**src/rtl/tomasulo_pkg.sv**
```systemverilog
// Shared Tomasulo core definitions: widths, ready label, station classes, opcodes.
package tomasulo_pkg;
  localparam int LABEL_W    = 4;
  localparam int DATA_W     = 32;
  localparam int REG_ADDR_W = 5;

  // A zero label marks an operand whose value is already available.
  localparam logic [LABEL_W-1:0] LABEL_READY = '0;

  // Reservation-station class encodings.
  localparam int CLASS_ALU = 0;
  localparam int CLASS_MEM = 1;

  // selALU opcodes.
  localparam logic [5:0] SEL_ADD = 6'd0;
  localparam logic [5:0] SEL_SUB = 6'd1;
  localparam logic [5:0] SEL_LW  = 6'd8;
  localparam logic [5:0] SEL_SW  = 6'd9;

  // Class select width; a single class still needs one bit.
  function automatic int cls_width(input int n);
    return (n > 1) ? $clog2(n) : 1;
  endfunction
endpackage

```
**src/rtl/operand_bypass.sv**
```systemverilog
// Forms one source operand from the status-file read plus same-cycle CDB bypass.
module operand_bypass #(
  parameter int LABEL_W = tomasulo_pkg::LABEL_W,
  parameter int DATA_W  = tomasulo_pkg::DATA_W
) (
  input  logic [tomasulo_pkg::REG_ADDR_W-1:0] addr,
  input  logic [LABEL_W-1:0]                  label_in,
  input  logic [DATA_W-1:0]                   data_in,
  input  logic                                cdb_valid,
  input  logic [LABEL_W-1:0]                  cdb_label,
  input  logic [DATA_W-1:0]                   cdb_value,
  output logic [LABEL_W-1:0]                  label,
  output logic [DATA_W-1:0]                   value
);
  import tomasulo_pkg::*;

  localparam logic [LABEL_W-1:0] READY = LABEL_W'(LABEL_READY);

  // r0 reads as ready zero; a pending tag matching the broadcast resolves this cycle.
  always_comb begin
    label = label_in;
    value = data_in;
    if (addr == '0) begin
      label = READY;
      value = '0;
    end else if (label_in != READY && cdb_valid && cdb_label == label_in) begin
      label = READY;
      value = cdb_value;
    end
  end
endmodule

```
**src/rtl/issue_queue.sv**
```systemverilog
// In-order issue stage: FIFO of decoded instructions, head operand read with
// CDB bypass, one-hot dispatch to a station class and destination rename on fire.
module issue_queue #(
  parameter int DEPTH     = 4,
  parameter int NUM_CLASS = 2,
  parameter int LABEL_W   = tomasulo_pkg::LABEL_W,
  parameter int DATA_W    = tomasulo_pkg::DATA_W,
  localparam int CLS_W    = tomasulo_pkg::cls_width(NUM_CLASS),
  localparam int RA_W     = tomasulo_pkg::REG_ADDR_W
) (
  input  logic                         clk,
  input  logic                         rst,
  input  logic                         flush,
  input  logic                         in_valid,
  output logic                         in_ready,
  input  logic [CLS_W-1:0]             in_class,
  input  logic [5:0]                   in_selALU,
  input  logic [RA_W-1:0]              in_rs,
  input  logic [RA_W-1:0]              in_rt,
  input  logic [RA_W-1:0]              in_target,
  input  logic                         in_wb,
  input  logic [DATA_W-1:0]            in_imm,
  output logic [RA_W-1:0]              readAddr1,
  output logic [RA_W-1:0]              readAddr2,
  input  logic [LABEL_W-1:0]           labelIn1,
  input  logic [LABEL_W-1:0]           labelIn2,
  input  logic [DATA_W-1:0]            dataIn1,
  input  logic [DATA_W-1:0]            dataIn2,
  input  logic                         cdb_valid,
  input  logic [LABEL_W-1:0]           cdb_label,
  input  logic [DATA_W-1:0]            cdb_value,
  output logic [NUM_CLASS-1:0]         disp_valid,
  input  logic [NUM_CLASS-1:0]         disp_ready,
  input  logic [NUM_CLASS*LABEL_W-1:0] disp_tag,
  output logic [5:0]                   selALU,
  output logic [LABEL_W-1:0]           label1,
  output logic [LABEL_W-1:0]           label2,
  output logic [DATA_W-1:0]            value1,
  output logic [DATA_W-1:0]            value2,
  output logic [RA_W-1:0]              target,
  output logic [DATA_W-1:0]            Imm,
  output logic                         rename_we,
  output logic [RA_W-1:0]              rename_addr,
  output logic [LABEL_W-1:0]           rename_label
);
  import tomasulo_pkg::*;

  localparam int PTR_W = (DEPTH > 1) ? $clog2(DEPTH) : 1;
  localparam int CNT_W = PTR_W + 1;

  typedef struct packed {
    logic [CLS_W-1:0]  cls;
    logic [5:0]        sel;
    logic [RA_W-1:0]   rs;
    logic [RA_W-1:0]   rt;
    logic [RA_W-1:0]   target;
    logic              wb;
    logic [DATA_W-1:0] imm;
  } entry_t;

  entry_t            mem [DEPTH];
  entry_t            head;
  logic [PTR_W-1:0]  wr_ptr, rd_ptr;
  logic [CNT_W-1:0]  count;
  logic              empty, full, push, fire;
  logic [LABEL_W-1:0] head_tag;

  logic [1:0][RA_W-1:0]    src_addr;
  logic [1:0][LABEL_W-1:0] src_label_in, src_label;
  logic [1:0][DATA_W-1:0]  src_data_in, src_value;

  assign empty    = (count == '0);
  assign full     = (count == CNT_W'(DEPTH));
  assign in_ready = !full;
  assign push     = in_valid && !full && !flush;

  // Head is masked to zero while empty so every payload output idles at 0.
  assign head = empty ? '0 : mem[rd_ptr];

  // One-hot dispatch on the head's class; an out-of-range class matches nothing and stalls.
  always_comb begin
    disp_valid = '0;
    head_tag   = '0;
    for (int c = 0; c < NUM_CLASS; c++) begin
      if (head.cls == CLS_W'(c)) begin
        disp_valid[c] = !empty && !flush;
        head_tag      = disp_tag[c*LABEL_W +: LABEL_W];
      end
    end
  end

  assign fire = |(disp_valid & disp_ready);

  assign readAddr1 = head.rs;
  assign readAddr2 = head.rt;
  assign selALU    = head.sel;
  assign target    = head.target;
  assign Imm       = head.imm;

  // Destination takes the accepting station's tag; r0 is never renamed.
  assign rename_we    = fire && head.wb && (head.target != '0);
  assign rename_addr  = rename_we ? head.target : '0;
  assign rename_label = rename_we ? head_tag : '0;

  assign src_addr     = {head.rt, head.rs};
  assign src_label_in = {labelIn2, labelIn1};
  assign src_data_in  = {dataIn2, dataIn1};

  for (genvar i = 0; i < 2; i++) begin : g_src
    operand_bypass #(.LABEL_W(LABEL_W), .DATA_W(DATA_W)) u_byp (
      .addr      (src_addr[i]),
      .label_in  (src_label_in[i]),
      .data_in   (src_data_in[i]),
      .cdb_valid (cdb_valid),
      .cdb_label (cdb_label),
      .cdb_value (cdb_value),
      .label     (src_label[i]),
      .value     (src_value[i])
    );
  end

  assign label1 = src_label[0];
  assign label2 = src_label[1];
  assign value1 = src_value[0];
  assign value2 = src_value[1];

  // Pointer and occupancy bookkeeping; reset and flush both empty the queue.
  always_ff @(posedge clk or posedge rst) begin
    if (rst) begin
      wr_ptr <= '0;
      rd_ptr <= '0;
      count  <= '0;
    end else if (flush) begin
      wr_ptr <= '0;
      rd_ptr <= '0;
      count  <= '0;
    end else begin
      if (push) wr_ptr <= wr_ptr + PTR_W'(1);
      if (fire) rd_ptr <= rd_ptr + PTR_W'(1);
      case ({push, fire})
        2'b10:   count <= count + CNT_W'(1);
        2'b01:   count <= count - CNT_W'(1);
        default: ;
      endcase
    end
  end

  // Entry storage; left unreset because the head is masked while empty.
  always_ff @(posedge clk) begin
    if (push)
      mem[wr_ptr] <= '{cls: in_class, sel: in_selALU, rs: in_rs, rt: in_rt,
                       target: in_target, wb: in_wb, imm: in_imm};
  end
endmodule
```
**config.mk**
```make
export PLATFORM = ihp-sg13g2
export DESIGN_NAME = issue_queue
export DESIGN_NICKNAME = d
export VERILOG_FILES = /design/src/rtl/tomasulo_pkg.sv /design/src/rtl/operand_bypass.sv /design/src/rtl/issue_queue.sv
export SDC_FILE = /design/constraint.sdc
export NUM_CORES = 1
export LEC_CHECK = 0
export BUFFER_PORTS_ARGS = -buffer_cell sg13g2_buf_2
export CAP_MARGIN = 20
export CORE_ASPECT_RATIO = 1.5
export CORE_MARGIN = 22
export CORE_UTILIZATION = 30
export CTS_CLUSTER_DIAMETER = 30
export CTS_CLUSTER_SIZE = 7
export DETAILED_ROUTE_END_ITERATION = 10
export REMOVE_ABC_BUFFERS = 1
export SLEW_MARGIN = 10
export SYNTH_ARGS = -nofsm -noshare
export SYNTH_HDL_FRONTEND = slang
export SYNTH_HIERARCHICAL = 1
export SYNTH_SLANG_ARGS = --single-unit
export TNS_END_PERCENT = 10
```
**constraint.sdc**
```tcl
create_clock -name clk -period 2.71 [get_ports clk]
set_input_delay 0.271 -clock clk [delete_from_list [all_inputs] [get_ports clk]]
set_output_delay 0.271 -clock clk [all_outputs]
set_load 0.005 [all_outputs]
```
==> results of run 1 <==
-- cells by family (layout without fill, tap and decap cells) --
kind of cell           Yosys count  after routing
AO/OA/AOI/OAI                   11             11
XOR/XNOR                        12             12
buffers and inverters           90            536
flip-flops                     227            227
multiplexers                   340            340
other                            1            220
AND/OR/NAND/NOR                248            248
-- power groups by stage --
stage               Sequential (mW)  Combinational [mW]  Clock (mW)
floorplan                      6.15                2.81           0
global placement               6.14                4.13           0
detailed placement             6.18                4.18           0
CTS                            6.14                4.22        4.80
global route                   6.21                4.55        4.93
finish                         6.13                4.19        4.75
-- stage by stage --
| stage | utilization (%) | cell area (um2) | TNS [ps] | hold WS, ps |
|---|---|---|---|---|
| finish | 40.0 | 29500 | 0 | 181 |
| global route | 40.0 | 29500 | 0 | 124 |
| CTS | 40.0 | 29500 | 0 | 156 |
| detailed placement | 35.9 | 26500 | 0 | 309 |
| global placement | 35.9 | 26500 | 0 | 308 |
| floorplan | - | 22700 | -235540 | 299 |
-- worst paths after layout --
check	to	cells past startpoint	slack (ps)
min in group asynchronous	count[1]$_DFFE_PP0P_	2	370
min	count[0]$_DFFE_PP0P_	2	180
min reg2reg	mem[3][0]$_DFFE_PP_	1	310
max in group asynchronous	wr_ptr[1]$_DFFE_PP0P_	2	2310
max reg2reg	mem[2][27]$_DFFE_PP_	6	760
max	value1[26]	11	280
-- metal layers --
layer | vias up | track usage, %
Metal1 | 4603 | -
Metal2 | 3903 | 14.2
Metal3 | 62 | 11.5
Metal4 | 0 | 0
Metal5 | - | 0
-- flip-flops by register name, summed over array words and instances (netlist names) --
signal / cells
rd_ptr: 2
count: 3
wr_ptr: 2
mem: 220
-- what timing repair did --
| item | 4_1_cts | 5_1_grt |
|---|---|---|
| setup buffers | 0 | 0 |
| endpoints found under the hold margin | 0 | 0 |
| gates resized for setup | 0 | 4 |
| endpoints found under the setup margin | 0 | 39 |
-- layout make-up --
cell class | count | area, um2 | share of cell area (%)
clock buffers | 68 | 2890 | 9.78
clock inverters | 22 | 154 | 0.522
inverters | 15 | 81.6 | 0.276
multi-input cells | 611 | 9890 | 33.5
flip-flops and latches | 227 | 11100 | 37.6
tie cells | 220 | 1600 | 5.41
repair buffers | 431 | 3810 | 12.9
-- cells in the mapped netlist (all sizes together) --
library cell / number / share of area (%)
a221oi: 1 / 0.065
nand2b: 11 / 0.45
and2: 7 / 0.29
nand3: 3 / 0.12
o21ai: 3 / 0.12
nor3: 13 / 0.53
nor4: 8 / 0.59
or4: 2 / 0.13
dfrbpq: 227 / 50
mux4: 55 / 9.4
tiehi: 1 / 0.033
nand3b: 1 / 0.057
xnor2: 5 / 0.33
buf: 75 / 5.2
or3: 2 / 0.13
inv: 15 / 0.37
nand2: 5 / 0.16
xor2: 7 / 0.46
nor2b: 183 / 7.5
and3: 2 / 0.11
nor2: 11 / 0.36
a21oi: 7 / 0.29
mux2: 285 / 23
-- worst max-delay path, stage by stage (launching register included) --
cell	delay, ps
dfrbpq_1	280
buf_8	160
buf_2	150
mux4_1	240
nor2b_1	90
nor4_1	140
nor2b_2	220
buf_2	170
buf_1	160
nor2b_1	60
mux2_1	120
buf_2	90
==> impl_metrics.tcl, run 1 <==
set metrics [dict create \
    status "finished, final reports clean" \
    slew-limit-headroom_pct 78.5 \
    synth-simple-area-share_pct 10.4 \
    swShare_pct 22.9 \
    grt_overflow_total 0 \
    clk_latency_ps 280 \
    n_tap_cell 0 \
    cts_root_buffer "buf_16" \
    drtPass1Iterations 4 \
    wl_um 50500 \
    drive_gt1_share_pct 27.8 \
    grt_max_degree 9 \
    gp_congestion 0.576 \
    synth_cells 929 \
    vias_per_cell 5.38 \
    synth_seq_cells 227 \
    hold_start "flush" \
    syn2layout_area_growth_pct 32.9 \
    num_io_pins 316 \
    hold_violations 0 \
    cts_sinks 227 \
    grt_first_pass_wirelength_um 72500 \
    io_buffers 315 \
    rsz0062_at_grt "false" \
    std_cell_rows 88 \
    initial_core_util_pct 30.1 \
    final_cells 1594 \
    finalNetCount 1738 \
    drv_fanout 0 \
    p_switching_mw 3.45 \
    drtIter0Drc 255 \
    highest-signal-layer "Metal4" \
    syn_area_mm2 0.0222 \
    ant_nets 0 \
    core_area_mm2 0.0738 \
    fin_ws_ps 282 \
    period_share_pct 89.6 \
    power.total_mw 15.1 \
    hold_buffers 0 \
    cts_buffers 54 \
    finClkSkew_ps 9.72 \
    remaining_drc_errors 0 \
    die_h_um 377 \
    fill_cells 4427 \
    yosys_warnings 5 \
    drv_slew 0 \
    crit_required_ps 2440 \
    mostFrequentLayoutCells "buf_2 (338), mux2_1 (275), dfrbpq_1 (227), tiehi (220), nor2b_1 (182)" \
    cellPowerDensity_mw_per_mm2 510 \
    combPwrFrac_pct 27.8 \
    leakagePower_nw 2990 \
    cp.arrival_ps 2160 \
    wl_per_cell_um 31.7 \
    die_x_um 266 \
    antennaDiodeCount 0 \
    synth_comb_area_leader "multiplexers" \
    muxShareOfSynthArea_pct 32.8 \
    rr_startpoint "count[0]$_DFFE_PP0P_" \
    cts.clk_slew.worst_paths_ps 20 \
    startpoint "rd_ptr[0]$_DFFE_PP0P_" \
    ir_drop_mv 4.22 \
    min_period_ps 2430 \
    htree_levels 3 \
    dpl.hpwl_um 41100 \
    synth_compound_area_share_pct 0.473 \
    yosysSeqAreaShare_pct 50.0 \
    grt_pass1_vias 9457 \
    power_frac_seq_pct 40.7 \
    antenna_found_initial 0 \
    cts_tree "done" \
    cap_viol_max_count 0 \
    timing.fmax_mhz 412 \
    metal3RoutedLength_um 26100 \
    crit_path_max_fanout 8 \
    wl_metal4_um 276 \
    numPlacedInstances 1504 \
    grt_use_total_pct 6.38 \
    end_kind "primary output" \
    synth-xor-area-share_pct 0.783 \
    final_common_cell "buf_2" \
    pre_cts_ws_ps 436 \
    num_vias 8568 \
    setup_viol 0 \
    worstSetupStartpointType "flop" \
    cell_internal_pwr_mw 11.6 \
    pwr-share-clk_pct 31.5 \
    hold_path.class "in -> reg" \
    cts_max_path_buffers 3 \
    tightestPinTransition_ps 538 \
    critPathKind "reg -> out" \
    dieArea_mm2 0.100 \
    syn_area_per_cell_um2 23.9 \
    synth_cell_types 29 \
    drt-metal2-wl_um 24100 \
]
(Power assumes the default switching activity.)
==> inputs of run 2 (changes only) <==
--- a/config.mk
+++ b/config.mk
@@ -7,12 +7,14 @@
 export LEC_CHECK = 0
 export BUFFER_PORTS_ARGS = -buffer_cell sg13g2_buf_2
 export CAP_MARGIN = 20
+export CELL_PAD_IN_SITES_DETAIL_PLACEMENT = 0
+export CELL_PAD_IN_SITES_GLOBAL_PLACEMENT = 1
 export CORE_ASPECT_RATIO = 1.5
-export CORE_MARGIN = 22
 export CORE_UTILIZATION = 30
 export CTS_CLUSTER_DIAMETER = 30
 export CTS_CLUSTER_SIZE = 7
 export DETAILED_ROUTE_END_ITERATION = 10
+export PLACE_DENSITY_LB_ADDON = 0.1
 export REMOVE_ABC_BUFFERS = 1
 export SLEW_MARGIN = 10
 export SYNTH_ARGS = -nofsm -noshare
==> run 2 against run 1 <==
Worst setup slack worse by 39 ps. Non-clock buffer count rose by 3. Critical path type unchanged. Power grew 4.8%. Routed wire length increased by 6.8%. Sequential power about the same. Sequential share of layout area decreased by 0.63 points. Clock-buffer cell count rose by 11. Cell count grew 1.4%. Critical endpoint is now value1[2].
==> impl_metrics.tcl, run 2 (synthesized netlist as in run 1, its figures left out) <==
set metrics [dict create \
    cpMostUsedCell "nor2b_1" \
    min_period_ps 2470 \
    hold_buffers 0 \
    cts_setup_buffers 0 \
    wl_um 53900 \
    hold_violations 0 \
    setup_viol 0 \
    cp_top_family "buffers and inverters" \
    htree_levels 3 \
    grt_use_total_pct 7.26 \
    fin_ws_ps 243 \
    p_switching_mw 3.64 \
    post-route-cell-area_mm2 0.0300 \
    worst_r2r_path_depth 7 \
    swShare_pct 23.0 \
    io_buffers 315 \
    vias_per_cell 5.33 \
    gp_congestion 0.503 \
    max_stage_delay_ps 360 \
    whs_ps 207 \
    critPathKind "reg -> out" \
    drtIter0Drc 264 \
    cellPowerDensity_mw_per_mm2 526 \
    remaining_drc_errors 0 \
    worstSetupStartpointType "flop" \
    cts_sinks 227 \
    period_share_pct 91.0 \
    status "finished, final reports clean" \
    largest_register "mem" \
    cts_tree "done" \
    mostFrequentLayoutCells "buf_2 (328), mux2_1 (275), dfrbpq_1 (227), tiehi (220), nor2b_1 (182)" \
    hold_path.class "in -> reg" \
    combPwrFrac_pct 26.7 \
    die_h_um 368 \
    crit_path_max_fanout 8 \
    ir_drop_mv 5.91 \
    crit_required_ps 2440 \
    cp.arrival_ps 2200 \
    power_frac_seq_pct 38.8 \
    antennaDiodeCount 0 \
    cap_viol_max_count 0 \
    tightestPinTransition_ps 547 \
    drtPass1Iterations 5 \
    ant_nets 0 \
    grt_first_pass_wirelength_um 76800 \
    num_vias 8617 \
    cts.clk_slew.worst_paths_ps 20 \
    wl_per_cell_um 33.4 \
    initial_core_util_pct 30.5 \
    dpl.hpwl_um 43300 \
    holdPathStages 2 \
    leakagePower_nw 2890 \
    cp.depth 11 \
    pre_cts_ws_ps 413 \
    final_common_cell "buf_2" \
    drv_fanout 0 \
    clk_latency_ps 280 \
    multiInputGateArea_mm2 0.00988 \
    grt_max_degree 9 \
    num_io_pins 316 \
    pwr-share-clk_pct 34.5 \
    end_kind "primary output" \
    grt_overflow_total 0 \
    drive_gt1_share_pct 27.9 \
    metal3RoutedLength_um 25900 \
    rsz0062_at_grt "false" \
    slew-limit-headroom_pct 78.2 \
    top_regs "mem: 220 flops, count: 3 flops" \
    cts_root_buffer "buf_16" \
    cp_slowest_cell "dfrbpq_1" \
    wl_metal4_um 643 \
    numPlacedInstances 1507 \
    cell_internal_pwr_mw 12.2 \
    place_area_mm2 0.0265 \
    finClkSkew_ps 5.18 \
    cts_resized 0 \
    antenna_found_initial 0 \
    fin_setup_tns_ps 0 \
    largest_reg_flops 220 \
    std_cell_rows 87 \
    worst-path-buf-inv 5 \
    n_tap_cell 0 \
    drt-metal2-wl_um 27400 \
    drv_slew 0 \
    regArea_mm2 0.0111 \
    finalNetCount 1752 \
    path_cells "buf_8 -> mux4_1 -> nor2b_1 -> nor4_1 -> nor2b_1 -> buf_8 -> buf_1 -> buf_1 -> nor2b_1 -> mux2_2 -> buf_2" \
    syn2layout_area_growth_pct 35.1 \
    core_area_mm2 0.0729 \
    fill_cells 4464 \
    dieArea_mm2 0.0948 \
    grt_pass1_vias 9571 \
    die_x_um 257 \
    timing.fmax_mhz 405 \
    final_cells 1617 \
    cts_max_path_buffers 3 \
    cts_buffers 65 \
]
run 2: cell count changes in the layout (fill, tap and decap cells not counted), sizes merged:
cell / delta
inv: +9
buf: +14
run 2: per-stage QoR:
stage | util (%) | power [mW]
after detailed placement | 36.3 | 10.4
final | 41.2 | 15.8
after CTS | 41.2 | 15.9
after global routing | 41.2 | 16.5
after floorplan | - | 8.95
after global placement | 36.3 | 10.4
run 2: path summary, 6_finish.rpt:
path | start | end | slack [ps]
worst min register to register | mem[3][38]$_DFFE_PP_ | mem[3][38]$_DFFE_PP_ | 310
worst max register to register | count[0]$_DFFE_PP0P_ | mem[0][0]$_DFFE_PP_ | 710
min in group asynchronous | rst | count[2]$_DFFE_PP0P_ | 410
worst min-delay path | flush | rd_ptr[1]$_DFFE_PP0P_ | 210
worst max-delay path | rd_ptr[0]$_DFFE_PP0P_ | value1[2] | 240
max in group asynchronous | rst | rd_ptr[0]$_DFFE_PP0P_ | 2280
run 2: worst reg2reg max path, delay by kind of cell (launching register included):
family | cells | stage delay (ps)
buffers and inverters | 3 | 740
AND/OR/NAND/NOR | 2 | 460
multiplexers | 1 | 220
flip-flops | 1 | 240
AO/OA/AOI/OAI | 1 | 220
run 2: layer usage:
metal / GRT usage, % / share of wire (%)
Metal2: 17.0 / 51
Metal3: 12.3 / 48
Metal4: 0.174 / 1.2
Metal5: 0 / 0.011
run 2: cell type report:
cell class	count	share of cell area (%)
Clock inverter	31	0.743
Clock buffer	79	11.1
Inverter	15	0.272
Tie cell	220	5.31
Sequential cell	227	37.0
Timing Repair Buffer	434	12.6
Multi-Input combinational cell	611	32.9
run 2: power by group through the flow:
stage | combinational, mW | clock [mW] | sequential [mW]
2_1_floorplan | 2.81 | 0 | 6.15
3_3_place_gp | 4.22 | 0 | 6.18
3_5_place_dp | 4.23 | 0 | 6.18
4_1_cts | 4.26 | 5.52 | 6.15
5_1_grt | 4.61 | 5.68 | 6.22
6_report | 4.22 | 5.46 | 6.13
==> inputs of run 3 (changes only) <==
==> constraint.sdc (replaced) <==
create_clock -name clk -period 2.2 [get_ports clk]
set_input_delay 0.22 -clock clk [delete_from_list [all_inputs] [get_ports clk]]
set_output_delay 0.22 -clock clk [all_outputs]
set_load 0.005 [all_outputs]
==> run 3 against run 2 <==
The flow now finishes with violations (fanout limit). Worst hold slack worse by 84 ps. Die area unchanged. Register-to-register slack lost 410 ps. Critical path depth did not move. Flip-flop and latch count stayed put. Largest cell class unchanged. Largest power group is now the clock network.
==> impl_metrics.tcl, run 3 (synthesized netlist as in run 1, its figures left out) <==
set metrics [dict create \
    worstSetupStartpointType "flop" \
    wl_per_cell_um 32.7 \
    r2r_setup_slack_ps 300 \
    crit_required_ps 1980 \
    grt_max_degree 17 \
    drtIter0Drc 238 \
    num_vias 8610 \
    clk_latency_ps 320 \
    remaining_drc_errors 0 \
    critPathKind "reg -> out" \
    grt_use_total_pct 7.26 \
    vias_per_cell 5.24 \
    cts.clk_slew.worst_paths_ps 20 \
    cp.arrival_ps 1820 \
    finalNetCount 1778 \
    gp_congestion 0.507 \
    rr_startpoint "count[0]$_DFFE_PP0P_" \
    ant_nets 0 \
    setup_viol 0 \
    num_io_pins 316 \
    end_kind "primary output" \
    leakagePower_nw 2870 \
    wl_metal4_um 418 \
    mostFrequentLayoutCells "buf_2 (347), mux2_1 (275), dfrbpq_1 (223), tiehi (220), nor2b_1 (178)" \
    cts_max_path_buffers 3 \
    cts_tree "done" \
    die_x_um 257 \
    cts_buffers 74 \
    violations "fanout limit" \
    final_cells 1643 \
    syn2layout_area_growth_pct 39.5 \
    largest_reg_flops 220 \
    hold_buffers 0 \
    timing.fmax_mhz 491 \
    antennaDiodeCount 0 \
    finClkSkew_ps 14.1 \
    antenna_found_initial 0 \
    drt-metal2-wl_um 27600 \
    dpl.hpwl_um 42700 \
    status "complete, but fails checks" \
    grt_first_pass_wirelength_um 77100 \
    cts_root_buffer "buf_16" \
    die_h_um 368 \
    hold_violations 0 \
    grt_overflow_total 0 \
    slew-limit-headroom_pct 78.6 \
    crit_path_max_fanout 8 \
    htree_levels 4 \
    final_common_cell "buf_2" \
    io_buffers 315 \
    ir_drop_mv 6.38 \
    metal3RoutedLength_um 25600 \
    largest_register "mem" \
    drtPass1Iterations 4 \
    top_regs "mem: 220 flops, count: 3 flops" \
    drive_gt1_share_pct 30.7 \
    initial_core_util_pct 30.5 \
    tightestPinTransition_ps 535 \
    numPlacedInstances 1512 \
    core_area_mm2 0.0729 \
    cts_sinks 227 \
    grt_pass1_vias 9691 \
    min_period_ps 2040 \
    drv_fanout 1 \
    std_cell_rows 87 \
    hold_path.class "in -> reg" \
    dieArea_mm2 0.0948 \
    n_tap_cell 0 \
    rr_endpoint "mem[0][12]$_DFFE_PP_" \
    drv_slew 0 \
    holdPathStages 2 \
    wl_um 53700 \
    hold_end "mem[2][38]$_DFFE_PP_" \
    whs_ps 123 \
    worst_r2r_path_depth 7 \
    cap_viol_max_count 0 \
    cellPowerDensity_mw_per_mm2 674 \
    hold_start "in_rt[0]" \
    period_share_pct 92.6 \
]
run 3: cell types whose count changed in the layout (fill, tap and decap cells not counted), moves of 2 or more:
| cell | previous run | this run |
|---|---|---|
| nor4_2 | 4 | 6 |
| buf_16 | 68 | 82 |
| dfrbpq_2 | 0 | 4 |
| buf_4 | 3 | 7 |
| inv_1 | 24 | 27 |
| buf_2 | 328 | 347 |
| inv_2 | 18 | 14 |
| nor4_1 | 4 | 2 |
| nor2b_1 | 182 | 178 |
| nor2b_2 | 1 | 5 |
| dfrbpq_1 | 227 | 223 |
| buf_1 | 101 | 82 |
| buf_8 | 13 | 22 |
run 3: area by class of cell:
cell class / instances / area, um2
Multi-Input combinational cell: 611 / 9920
Clock buffer: 89 / 3860
Fill cell: 4356 / 41900
Clock inverter: 30 / 210
Inverter: 15 / 81.6
Tie cell: 220 / 1600
Timing Repair Buffer: 451 / 4220
Sequential cell: 227 / 11100
run 3: power by group:
group	switching (mW)	internal (mW)
Sequential	0.385	7.15
Clock	1.94	5.65
Combinational	2.35	3.41
run 3: worst max-delay path, stage by stage, from the launching register on:
cell      delay [ps]
dfrbpq_2         210
buf_2            120
mux4_1           230
nor2b_1          100
nor4_2           130
nor2b_2          150
buf_8            100
buf_2            110
buf_8             90
nor2b_1           40
mux2_1           130
buf_2             90
run 3: timing repair:
item	4_1_cts	5_1_grt
endpoints found under the hold margin	0	0
endpoints found under the setup margin	75	91
pin swaps	1	2
resized for setup	13	35
setup buffers	2	10
run 3: routing by layer:
| metal | share of wire [%] | track usage [%] |
|---|---|---|
| Metal5 | 0.028 | 0 |
| Metal4 | 0.78 | 0.111 |
| Metal3 | 48 | 12.3 |
| Metal2 | 51 | 17.0 |
run 3: through the flow:
| stage | util (%) | power, mW | instance area (um2) | worst slack, ps | TNS (ps) |
|---|---|---|---|---|---|
| 5_1_grt | 42.5 | 21.8 | 31000 | -26.9 | -308 |
| 3_5_place_dp | 36.5 | 13.0 | 26600 | 62.2 | 0 |
| 6_report | 42.5 | 20.9 | 31000 | 163 | 0 |
| 2_1_floorplan | - | 10.9 | 22700 | -2390 | -377310 |
| 3_3_place_gp | 36.5 | 13.0 | 26600 | 86.3 | 0 |
| 4_1_cts | 42.2 | 20.7 | 30700 | -1.37 | -1.37 |
run 3: worst max-delay path by stage:
stage,cells past startpoint,endpoint,from
after floorplan,4,mem[0][0]$_DFFE_PP_,count[0]$_DFFE_PP0P_
after global placement,12,value1[29],count[1]$_DFFE_PP0P_
after detailed placement,12,value1[2],count[1]$_DFFE_PP0P_
after CTS,11,value1[1],rd_ptr[0]$_DFFE_PP0P_
after global routing,11,value2[5],rd_ptr[0]$_DFFE_PP0P_
final,11,value2[5],rd_ptr[0]$_DFFE_PP0P_
